### config.mk
export PLATFORM = asap7
export DESIGN_NAME = packet_sum
export DESIGN_NICKNAME = d
export VERILOG_FILES = /design/src/rtl/packet_sum_pkg.sv /design/src/rtl/packet_sum_out_reg.sv /design/src/rtl/packet_sum.sv
export SDC_FILE = /design/constraint.sdc
export NUM_CORES = 1
export LEC_CHECK = 0
export ABC_CLOCK_PERIOD_IN_PS = 250
export BUFFER_PORTS_ARGS = -buffer_cell BUFx2_ASAP7_75t_R
export CAP_MARGIN = 30
export CORE_ASPECT_RATIO = 1.5
export CORE_MARGIN = 2
export CORE_UTILIZATION = 35
export CORNER = BC
export DETAILED_ROUTE_END_ITERATION = 16
export HOLD_SLACK_MARGIN = 5.0
export PLACE_DENSITY = 0.57
export SLEW_MARGIN = 10
export SYNTH_ARGS = -nofsm -noshare
export SYNTH_HDL_FRONTEND = slang
export SYNTH_HIERARCHICAL = 1
export SYNTH_MINIMUM_KEEP_SIZE = 0
export SYNTH_SLANG_ARGS = --single-unit
### constraint.sdc
# times in ps, capacitances in fF
create_clock -name clock -period 250 [get_ports clock]
set_input_delay 12.5 -clock clock [delete_from_list [all_inputs] [get_ports clock]]
set_output_delay 12.5 -clock clock [all_outputs]
set_load 0.5 [all_outputs]
### src/rtl/packet_sum_pkg.sv
// Shared widths and types for the packet_sum streaming byte reducer.
package packet_sum_pkg;

  localparam int DATA_WIDTH = 8;
  localparam int SUM_WIDTH  = 16;

  typedef logic [DATA_WIDTH-1:0] data_t;
  typedef logic [SUM_WIDTH-1:0]  sum_t;

endpackage

### src/rtl/packet_sum_out_reg.sv
// Single-entry valid/ready output register.
// Upstream may load a new word in the same cycle the held word is taken,
// so back-to-back words flow at one per cycle without a bubble.
module packet_sum_out_reg
  import packet_sum_pkg::*;
#(
  parameter int WIDTH = packet_sum_pkg::SUM_WIDTH
) (
  input  logic             clock_i,
  input  logic             reset_i,
  input  logic             in_valid_i,
  output logic             in_ready_o,
  input  logic [WIDTH-1:0] in_data_i,
  output logic             out_valid_o,
  input  logic             out_ready_i,
  output logic [WIDTH-1:0] out_data_o
);

  logic             valid_q, valid_d;
  logic [WIDTH-1:0] data_q, data_d;

  // Room for a new word when empty or when the held word leaves this cycle.
  assign in_ready_o  = !valid_q || out_ready_i;
  assign out_valid_o = valid_q;
  assign out_data_o  = data_q;

  // Next state: load on an accepted word, otherwise drop valid once taken.
  always_comb begin
    valid_d = valid_q;
    data_d  = data_q;
    if (in_valid_i && in_ready_o) begin
      valid_d = 1'b1;
      data_d  = in_data_i;
    end else if (out_ready_i) begin
      valid_d = 1'b0;
    end
  end

  // Output word and its valid flag; reset empties the register.
  always_ff @(posedge clock_i or posedge reset_i) begin
    if (reset_i) begin
      valid_q <= 1'b0;
      data_q  <= '0;
    end else begin
      valid_q <= valid_d;
      data_q  <= data_d;
    end
  end

endmodule

### src/rtl/packet_sum.sv
// Streaming reducer: sums the unsigned bytes of each packet (delimited by
// input_last) and emits one wrap-around sum per packet through a
// single-entry output register.
module packet_sum
  import packet_sum_pkg::*;
#(
  parameter int DATA_WIDTH = packet_sum_pkg::DATA_WIDTH,
  parameter int SUM_WIDTH  = packet_sum_pkg::SUM_WIDTH
) (
  input  logic                  clock,
  input  logic                  reset,
  input  logic                  input_valid,
  output logic                  input_ready,
  input  logic [DATA_WIDTH-1:0] input_data,
  input  logic                  input_last,
  output logic                  output_valid,
  input  logic                  output_ready,
  output logic [SUM_WIDTH-1:0]  output_data
);

  // Unsigned add of a zero-extended byte; overflow wraps silently.
  function automatic logic [SUM_WIDTH-1:0] add_wrap(
    input logic [SUM_WIDTH-1:0]  acc,
    input logic [DATA_WIDTH-1:0] beat
  );
    return acc + SUM_WIDTH'(beat);
  endfunction

  logic [SUM_WIDTH-1:0] acc_q, acc_d;
  logic [SUM_WIDTH-1:0] sum_next;
  logic                 beat_fire;

  assign sum_next  = add_wrap(acc_q, input_data);
  assign beat_fire = input_valid && input_ready;

  // Accumulate accepted beats; the last beat hands the total off and restarts at zero.
  always_comb begin
    acc_d = acc_q;
    if (beat_fire) begin
      acc_d = input_last ? '0 : sum_next;
    end
  end

  // Running partial sum of the packet in flight; reset discards it.
  always_ff @(posedge clock or posedge reset) begin
    if (reset) begin
      acc_q <= '0;
    end else begin
      acc_q <= acc_d;
    end
  end

  // Input readiness comes straight from the output register, so a stalled
  // consumer also freezes the accumulator.
  packet_sum_out_reg #(
    .WIDTH (SUM_WIDTH)
  ) u_out_reg (
    .clock_i     (clock),
    .reset_i     (reset),
    .in_valid_i  (input_valid && input_last),
    .in_ready_o  (input_ready),
    .in_data_i   (sum_next),
    .out_valid_o (output_valid),
    .out_ready_i (output_ready),
    .out_data_o  (output_data)
  );

endmodule

[Yosys cells after proc, flatten, opt, wreduce, memory -nomap -nowiden]
Index checks and enable logic that the tools add are counted.
Storage, ports and cells
  bits in registers: 33
  memory bits (read-only): 0
  bits in latches: 0
  output and inout port bits: 18
  bits in writable memories: 0
  memories kept: 0
  input bits: 13
Operators by class
  shift-type cells: 0
  multipliers: 0
  magnitude comparators: 0
  div/mod/pow operators: 0
  eq/ne operators: 0
  add/subtract/negate cells: 1
  reduce and logical (&&, ||, !) cells: 6
  muxes and demuxes: 3
  bitwise gates (word level): 0
Operators by type and width (number)
  $add A16 B8 Y16: 1
  $mux W16: 1
  $logic_and A1 B1 Y1: 3
  $mux W1: 2
  $reduce_bool A2 Y1: 1
  $logic_not A1 Y1: 1
  $logic_or A1 B1 Y1: 1

[Longest topological paths before layout]
Gate-level depths: netlist (run 1).
  word-level depth: 4
  depth in mapped cells: 11
  gate-level depth less buffers: 10

[Cells and area by module]
Netlist (run 1), hierarchy kept.
Modules (own cells, without submodules)
  packet_sum: times used 1, cells each 158, area each 22.293 sq um
  packet_sum_out_reg: times used 1, cells each 75, area each 11.022 sq um

[Worst setup path before layout (run 1)]
No wires, ideal clock.
  path kind: reg2reg
  start point: reg acc_q[0]
  end point: reg u_out_reg.data_q[10], in the netlist u_out_reg/out_data_o[10]
  path buffers: 1
  clock period less this slack: 258.8 ps
  arrival time: 244.1 ps
  slack: -8.8 ps
  cell stages (with the launch flop): 12
  cell sequence: DFFASRHQNx1 -> INVx1 -> AND2x2 -> FAx1 -> INVx1 -> OA211x2 -> OA31x2 -> OA211x2 -> BUFx6f -> OA21x2 -> XNOR2x2 -> OA21x2
On the way
  word-level cells in the longest chain between the ends: 1
Ends and longest elaborated chain
  from (decl): RTL line packet_sum.sv:29  | logic [SUM_WIDTH-1:0] acc_q, acc_d;
  from (signal assigned): RTL line packet_sum.sv:47  | acc_q <= '0;
  from (signal assigned): RTL line packet_sum.sv:49  | acc_q <= acc_d;
  $add A16 B8 Y16: RTL line packet_sum.sv:26  | return acc + SUM_WIDTH'(beat);
  via sum_next[10]: RTL line packet_sum.sv:30  | logic [SUM_WIDTH-1:0] sum_next;
  to (signal assigned): RTL line packet_sum_out_reg.sv:46  | data_q <= data_d;
  to (decl): RTL line packet_sum_out_reg.sv:20  | logic [WIDTH-1:0] data_q, data_d;
The timed path passes the listed nets, and every way through them passes these cells.
A chain may end at the register's enable or synchronous reset.

[Worst setup path in the final report (run 1)]
Same ends and word-level chain as after synthesis.

==> results.json, run 1 <==
{
  "cts_tree": "done",
  "dp_hpwl_um": 482,
  "yosys.area.top_type_share_pct": 37.5,
  "io_pins": 31,
  "synthTopCellsByCount": "INVx1 (34), DFFASRHQNx1 (33), NAND2x1 (19)",
  "nNetsFinal": 328,
  "place.gp.congestion": 0.518,
  "drcViolationCount": 0,
  "layout-drive-gt1-share_pct": 44.1,
  "grt_pass1_wl_um": 1010,
  "power_uw": 980,
  "clock-sinks": 33,
  "hold_ws_ps": 5.31,
  "rows": 43,
  "switching_power_uw": 332,
  "ff2ff_path_depth": 10,
  "first_pass_iters": 2,
  "synth-seq-cells": 33,
  "rsz0062_at_grt": "yes",
  "dr_wl_m3_um": 310,
  "via_per_inst": 5.62,
  "fin_crit_ps": 255,
  "synthArstFlopShare_pct": 100,
  "area_delta_synth_final_pct": 23.9,
  "worst_hold_path_type": "input pin to async pin",
  "synth_most_common_cell": "INVx1",
  "switching_share_pct": 33.8,
  "die-area_um2": 191,
  "htree_levels": 2,
  "drt-total-wl_um": 621,
  "grt_max_degree": 26,
  "drt_iter0_markers": 47,
  "cp-end-kind": "flip-flop",
  "rrSetupSlack_ps": -5,
  "fmax_mhz": 3920,
  "synth.distinct_cells": 43,
  "syn_avg_cell_area_um2": 0.143,
  "route.m4.wl_um": 43,
  "drv_cap": 0,
  "synth_area_um2": 33.3,
  "final_max_slew_viol_count": 0,
  "cts_buffer_depth": 2,
  "pwr-share-seq_pct": 34.2,
  "grtUsageTotal_pct": 4.18,
  "die_x_um": 12.0,
  "wire_per_inst_um": 1.55,
  "placed_area_um2": 39.4,
  "ir_worst_vdd_v": 0.00557,
  "fillers": 503,
  "totalNegativeSetupSlack_ps": -5.61,
  "arrival_ps": 284,
  "skew_ps": 1.92,
  "worst_ep_required_time_ps": 278,
  "fin_ws_ps": -5.42,
  "critPathMaxStageDelay_ps": 44,
  "ctsRootBufferMaster": "BUFx4",
  "clock_latency_ps": 41,
  "gr-total-overflow": 0,
  "start_kind": "flip-flop",
  "pwr-share-clk_pct": 18.1,
  "slew_headroom_pct": 66.3,
  "cp-startpoint": "acc_q[0]$_DFFE_PP0P_",
  "yosys.area.top_type": "DFFASRHQNx1",
  "finalHoldViolations": 0,
  "p_per_area_nw_per_um2": 23800,
  "die_h_um": 15.9,
  "n_antenna_cell": 0,
  "synthFlopType": "DFFASRHQNx1",
  "period_share_pct": 102,
  "timing.rr.start": "acc_q[0]$_DFFE_PP0P_",
  "crit_fanout": 6,
  "path_clk_slew_ps": 16,
  "power.leakage_nw": 21.9,
  "synthCells": 233,
  "p_int_uw": 648,
  "failed_checks": "negative setup slack",
  "tightest_slew_ps": 108,
  "r2r_end": "u_out_reg/out_data_o[10]$_DFFE_PP0P_",
  "grt_pass1_vias": 2118,
  "synth.yosys.warnings": 33,
  "routed-via-count": 2254,
  "setup_viol": 2,
  "wl_m2_um": 236,
  "initial_core_util_pct": 36.4,
  "crit_end": "u_out_reg/out_data_o[10]$_DFFE_PP0P_",
  "ys_seq_area_share_pct": 37.5,
  "numCtsBuffers": 5,
  "status": "finished with violations",
  "critPathKind": "flip-flop to flip-flop",
  "detail-route-antenna-nets": 0,
  "final_cell_area_um2": 41.3,
  "core_um2": 91.5,
  "port_buffers": 30,
  "path_cells": "INVx1 -> AND2x2 -> FAx1 -> INVx1 -> OA211x2 -> OA31x2 -> OA211x2 -> OA21x2 -> XNOR2x2 -> OA21x2",
  "cp_slowest_cell": "DFFASRHQNx1",
  "yosys-top-cells-area": "DFFASRHQNx1 (38%), XNOR2x2 (5.8%), OA21x2 (5.5%), NAND2x1 (5.0%), AND2x2 (4.5%)",
  "combPwrFrac_pct": 47.7
}
[what timing repair did]
action,in CTS,in global routing
endpoints found under the setup margin,3,6
cloned,0,0
gates resized for setup,0,1
hold buffers,8,0
endpoints found under the hold margin,38,0
setup buffers,1,1
pin swaps,2,5
[layer usage]
layer | vias up | part of all wire (%) | GRT usage (%)
M3 | 70 | 50 | 8.66
M1 | 892 | - | -
M5 | 0 | 5.0 | 1.83
M4 | 23 | 6.9 | 1.59
M7 | - | 0 | 0
M6 | 0 | 0 | 0
M2 | 1269 | 38 | 8.26
[layout by cell type (no fill, tap or decap), drive strengths merged, types with 3 or more instances in the layout]
master | Yosys | layout
INV | 36 | 36
XOR2 | 3 | 3
OR3 | 8 | 8
XNOR2 | 19 | 19
OR2 | 6 | 6
OA211 | 4 | 4
OA21 | 18 | 18
OAI21 | 5 | 5
AO22 | 8 | 8
TIEHI | 2 | 33
AND4 | 5 | 5
NAND2 | 19 | 19
BUF | 9 | 60
OA31 | 3 | 3
AND2 | 17 | 17
NOR2 | 8 | 8
DFFASRHQN | 33 | 33
AO21 | 7 | 7
AND3 | 3 | 3
[worst max-delay path: cells and delay by family (launching register included)]
family / cells / cell delay (ps)
flip-flops: 1 / 44
AO/OA/AOI/OAI: 5 / 120
adder cells (fa/ha/maj): 1 / 19
XOR/XNOR: 1 / 20
AND/OR/NAND/NOR: 1 / 17
buffers and inverters: 2 / 22
[metrics by stage]
stage	std cells	utilization (%)	setup WS, ps
after floorplan	264	-	-8.67
after global placement	383	43.1	-3.53
after detailed placement	383	43.1	-4.59
after CTS	400	45.0	-5.35
after global routing	401	45.1	-13.4
final	401	45.1	-5.42
[final cells by class]
cell class              count  area, um^2  area share, %
multi-input cells         153        18.1           43.9
flip-flops and latches     33        12.5           30.3
repair buffers             52        4.05           9.82
well taps                  86        2.51           6.08
inverters                  36        1.60           3.89
tie cells                  33        1.44           3.50
clock buffers               8        1.05           2.54
[power by group through the flow]
stage	clock network, mW	registers [mW]	logic [mW]
after CTS	0.181	0.336	0.471
after global placement	0	0.339	0.463
after detailed placement	0	0.340	0.464
after global routing	0.187	0.340	0.493
after floorplan	0	0.336	0.376
final	0.177	0.335	0.468
[worst min path at each step]
| stage | start | endpoint | cells after the start |
|---|---|---|---|
| global route | reset | u_out_reg/out_data_o[3]$_DFFE_PP0P_ | 3 |
| global placement | output_ready | u_out_reg/out_valid_o$_DFFE_PP0P_ | 3 |
| finish | reset | u_out_reg/out_data_o[3]$_DFFE_PP0P_ | 3 |
| detailed placement | output_ready | u_out_reg/out_valid_o$_DFFE_PP0P_ | 3 |
| floorplan | reset | acc_q[0]$_DFFE_PP0P_ | 1 |
| CTS | reset | u_out_reg/out_data_o[3]$_DFFE_PP0P_ | 3 |
[sequential cells by signal, indices dropped and copies added (netlist names)]
signal,cells
acc_q,16
u_out_reg/out_data_o,16
u_out_reg/out_valid_o,1
[logic make-up after synthesis]
family / synth area share [%]
XOR/XNOR: 10.9
flip-flops: 37.5
adder cells (fa/ha/maj): 1.40
AND/OR/NAND/NOR: 19.1
buffers and inverters: 7.92
AO/OA/AOI/OAI: 22.9
other: 0.263
Power figures use the tool's default switching activity.
==> inputs of run 2 (changes only) <==
--- a/config.mk
+++ b/config.mk
@@ -15,9 +15,8 @@
 export DETAILED_ROUTE_END_ITERATION = 16
 export HOLD_SLACK_MARGIN = 5.0
 export PLACE_DENSITY = 0.57
+export SKIP_CTS_REPAIR_TIMING = 1
 export SLEW_MARGIN = 10
 export SYNTH_ARGS = -nofsm -noshare
 export SYNTH_HDL_FRONTEND = slang
-export SYNTH_HIERARCHICAL = 1
-export SYNTH_MINIMUM_KEEP_SIZE = 0
 export SYNTH_SLANG_ARGS = --single-unit
==> results.json, run 2 <==
{
  "grt_max_degree": 34,
  "fin_ws_ps": 27.1,
  "status": "completed",
  "layout-drive-gt1-share_pct": 36.3,
  "cts_tree": "done",
  "slew_headroom_pct": 68.4,
  "io_pins": 31,
  "fillers": 489,
  "hold_start": "input_valid",
  "core_um2": 90.9,
  "die-area_um2": 189,
  "area_delta_synth_final_pct": 20.7,
  "wire_per_inst_um": 1.71,
  "hold_ws_ps": 5.69,
  "synthFlopType": "DFFASRHQNx1",
  "drv_cap": 0,
  "detail-route-antenna-nets": 0,
  "crit_end": "u_out_reg.out_data_o[13]$_DFFE_PP0P_",
  "ys_seq_area_share_pct": 38.1,
  "ir_worst_vdd_v": 0.00533,
  "numCtsBuffers": 5,
  "place.gp.congestion": 0.517,
  "synthCells": 237,
  "via_per_inst": 5.86,
  "synth_compound_area_share_pct": 23.8,
  "initial_core_util_pct": 36.1,
  "n_antenna_cell": 0,
  "clock_latency_ps": 41,
  "dpl_worst_slack_ps": 29.6,
  "fin_util_pct": 43.6,
  "nNetsFinal": 320,
  "synth_most_common_cell": "INVx1",
  "layout_common_cells": "INVx1 (37), BUFx2 (35), DFFASRHQNx1 (33), TIEHIx1 (33)",
  "finalNonFillerCells": 392,
  "rows": 43,
  "htree_levels": 2,
  "final_max_slew_viol_count": 0,
  "synth_area_um2": 32.8,
  "fin_crit_ps": 223,
  "crit_fanout": 6,
  "totalNegativeSetupSlack_ps": 0,
  "synth-seq-cells": 33,
  "r2r_end": "u_out_reg.out_data_o[13]$_DFFE_PP0P_",
  "skew_ps": 1.95,
  "gr-total-overflow": 0,
  "critPathKind": "flip-flop to flip-flop",
  "start_kind": "flip-flop",
  "cts_buffer_depth": 2,
  "synthTopCellsByCount": "INVx1 (37), DFFASRHQNx1 (33), AND2x2 (16), AND3x1 (16), AO21x1 (16)",
  "tightest_slew_ps": 101,
  "power_uw": 782,
  "power.leakage_nw": 20.4,
  "placed_area_um2": 38.6,
  "rrSetupSlack_ps": 27,
  "cp-startpoint": "acc_q[0]$_DFFE_PP0P_",
  "synthArstFlopShare_pct": 100,
  "synthAdderAreaFrac_pct": 1.42,
  "first_pass_iters": 3,
  "cp-end-kind": "flip-flop",
  "worst_hold_path_type": "input pin to flip-flop",
  "synth_comb_area_leader": "compound AO/OA/AOI/OAI gates",
  "ff2ff_path_depth": 9,
  "yosys.area.top_type_share_pct": 38.1,
  "arrival_ps": 251,
  "dp_hpwl_um": 515,
  "rsz0062_at_grt": "no",
  "synthSimpleGateAreaFrac_pct": 19.4,
  "die_h_um": 15.9,
  "grt_pass1_wl_um": 1060,
  "synth.yosys.warnings": 1,
  "dp_cells": 381,
  "yosys-top-cells-area": "DFFASRHQNx1 (38%), XNOR2x1 (5.3%), INVx1 (4.9%), XNOR2x2 (4.4%), OA21x2 (4.3%)",
  "ctsRootBufferMaster": "BUFx4",
  "final_cell_area_um2": 39.7,
  "grt_pass1_vias": 2175,
  "yosys.area.top_type": "DFFASRHQNx1",
  "p_per_area_nw_per_um2": 19700,
  "drt-total-wl_um": 669,
  "setup_viol": 0,
  "period_share_pct": 89.1,
  "seqCellArea_um2": 12.5,
  "fmax_mhz": 4490,
  "drt_iter0_markers": 71,
  "timing.rr.start": "acc_q[0]$_DFFE_PP0P_",
  "path_clk_slew_ps": 15,
  "port_buffers": 30,
  "routed-via-count": 2299,
  "finalHoldViolations": 0,
  "final_common_cell": "INVx1",
  "worst_ep_required_time_ps": 278,
  "die_x_um": 11.9,
  "clock-sinks": 33,
  "drcViolationCount": 0,
  "synth_xor_area_share_pct": 10.2,
  "grtUsageTotal_pct": 4.44,
  "multi_input_area_um2": 18.0,
  "syn_avg_cell_area_um2": 0.139,
  "synth.distinct_cells": 41
}
## run 2: cell types whose count changed after synthesis, moves of 4 or more
cell     change
AND3x1      +13
NAND2x1     -10
AO21x1       +9
NOR2x1       -5
OAI21x1      +5
AO21x2       +4
BUFx6f       -4
OA21x2       -4
## run 2: cell families after synthesis
kind of cell             Yosys count
XOR/XNOR                          20
buffers and inverters             45
AND/OR/NAND/NOR                   68
other                              1
AO/OA/AOI/OAI                     67
flip-flops                        33
adder cells (fa/ha/maj)            3
## run 2: worst max-delay path: stages, from the launching register on
cell         delay (ps)
DFFASRHQNx1          43
INVx1                11
AND2x2               17
FAx1                 20
INVx1                11
MAJx2                22
OA211x2              28
OA211x2              29
XNOR2x1              10
AO21x2               17
## run 2: final cells by class
cell class                 count  area share, %
multi-input combinational    158           45.4
sequential                    33           31.5
timing repair buffer          38           7.13
tap                           86           6.32
inverter                      37           4.08
tie                           33           3.64
clock buffer                   7           1.91
## run 2: routing by layer
metal | vias up | global-route usage (%) | wire length [um]
M7 | - | 0 | 0
M6 | 0 | 0 | 0
M5 | 0 | 1.65 | 29
M4 | 23 | 1.40 | 42
M3 | 89 | 9.93 | 362
M2 | 1301 | 8.44 | 234
M1 | 886 | - | -
## run 2: where the power goes
| group | internal [mW] | leakage [nW] | total [mW] | switching [mW] |
|---|---|---|---|---|
| Clock | 0.0709 | 0.576 | 0.136 | 0.0656 |
| Combinational | 0.202 | 16.2 | 0.382 | 0.179 |
| Sequential | 0.227 | 3.62 | 0.264 | 0.0372 |
| Total | 0.500 | 20.4 | 0.782 | 0.282 |
## run 2: how the worst min path moves through the flow
stage                       endpoint  cells after the start
4_1_cts        acc_q[15]$_DFFE_PP0P_                      3
3_3_place_gp    acc_q[1]$_DFFE_PP0P_                      1
2_1_floorplan  acc_q[15]$_DFFE_PP0P_                      2
3_5_place_dp   acc_q[15]$_DFFE_PP0P_                      3
5_1_grt        acc_q[15]$_DFFE_PP0P_                      4
6_report       acc_q[15]$_DFFE_PP0P_                      4
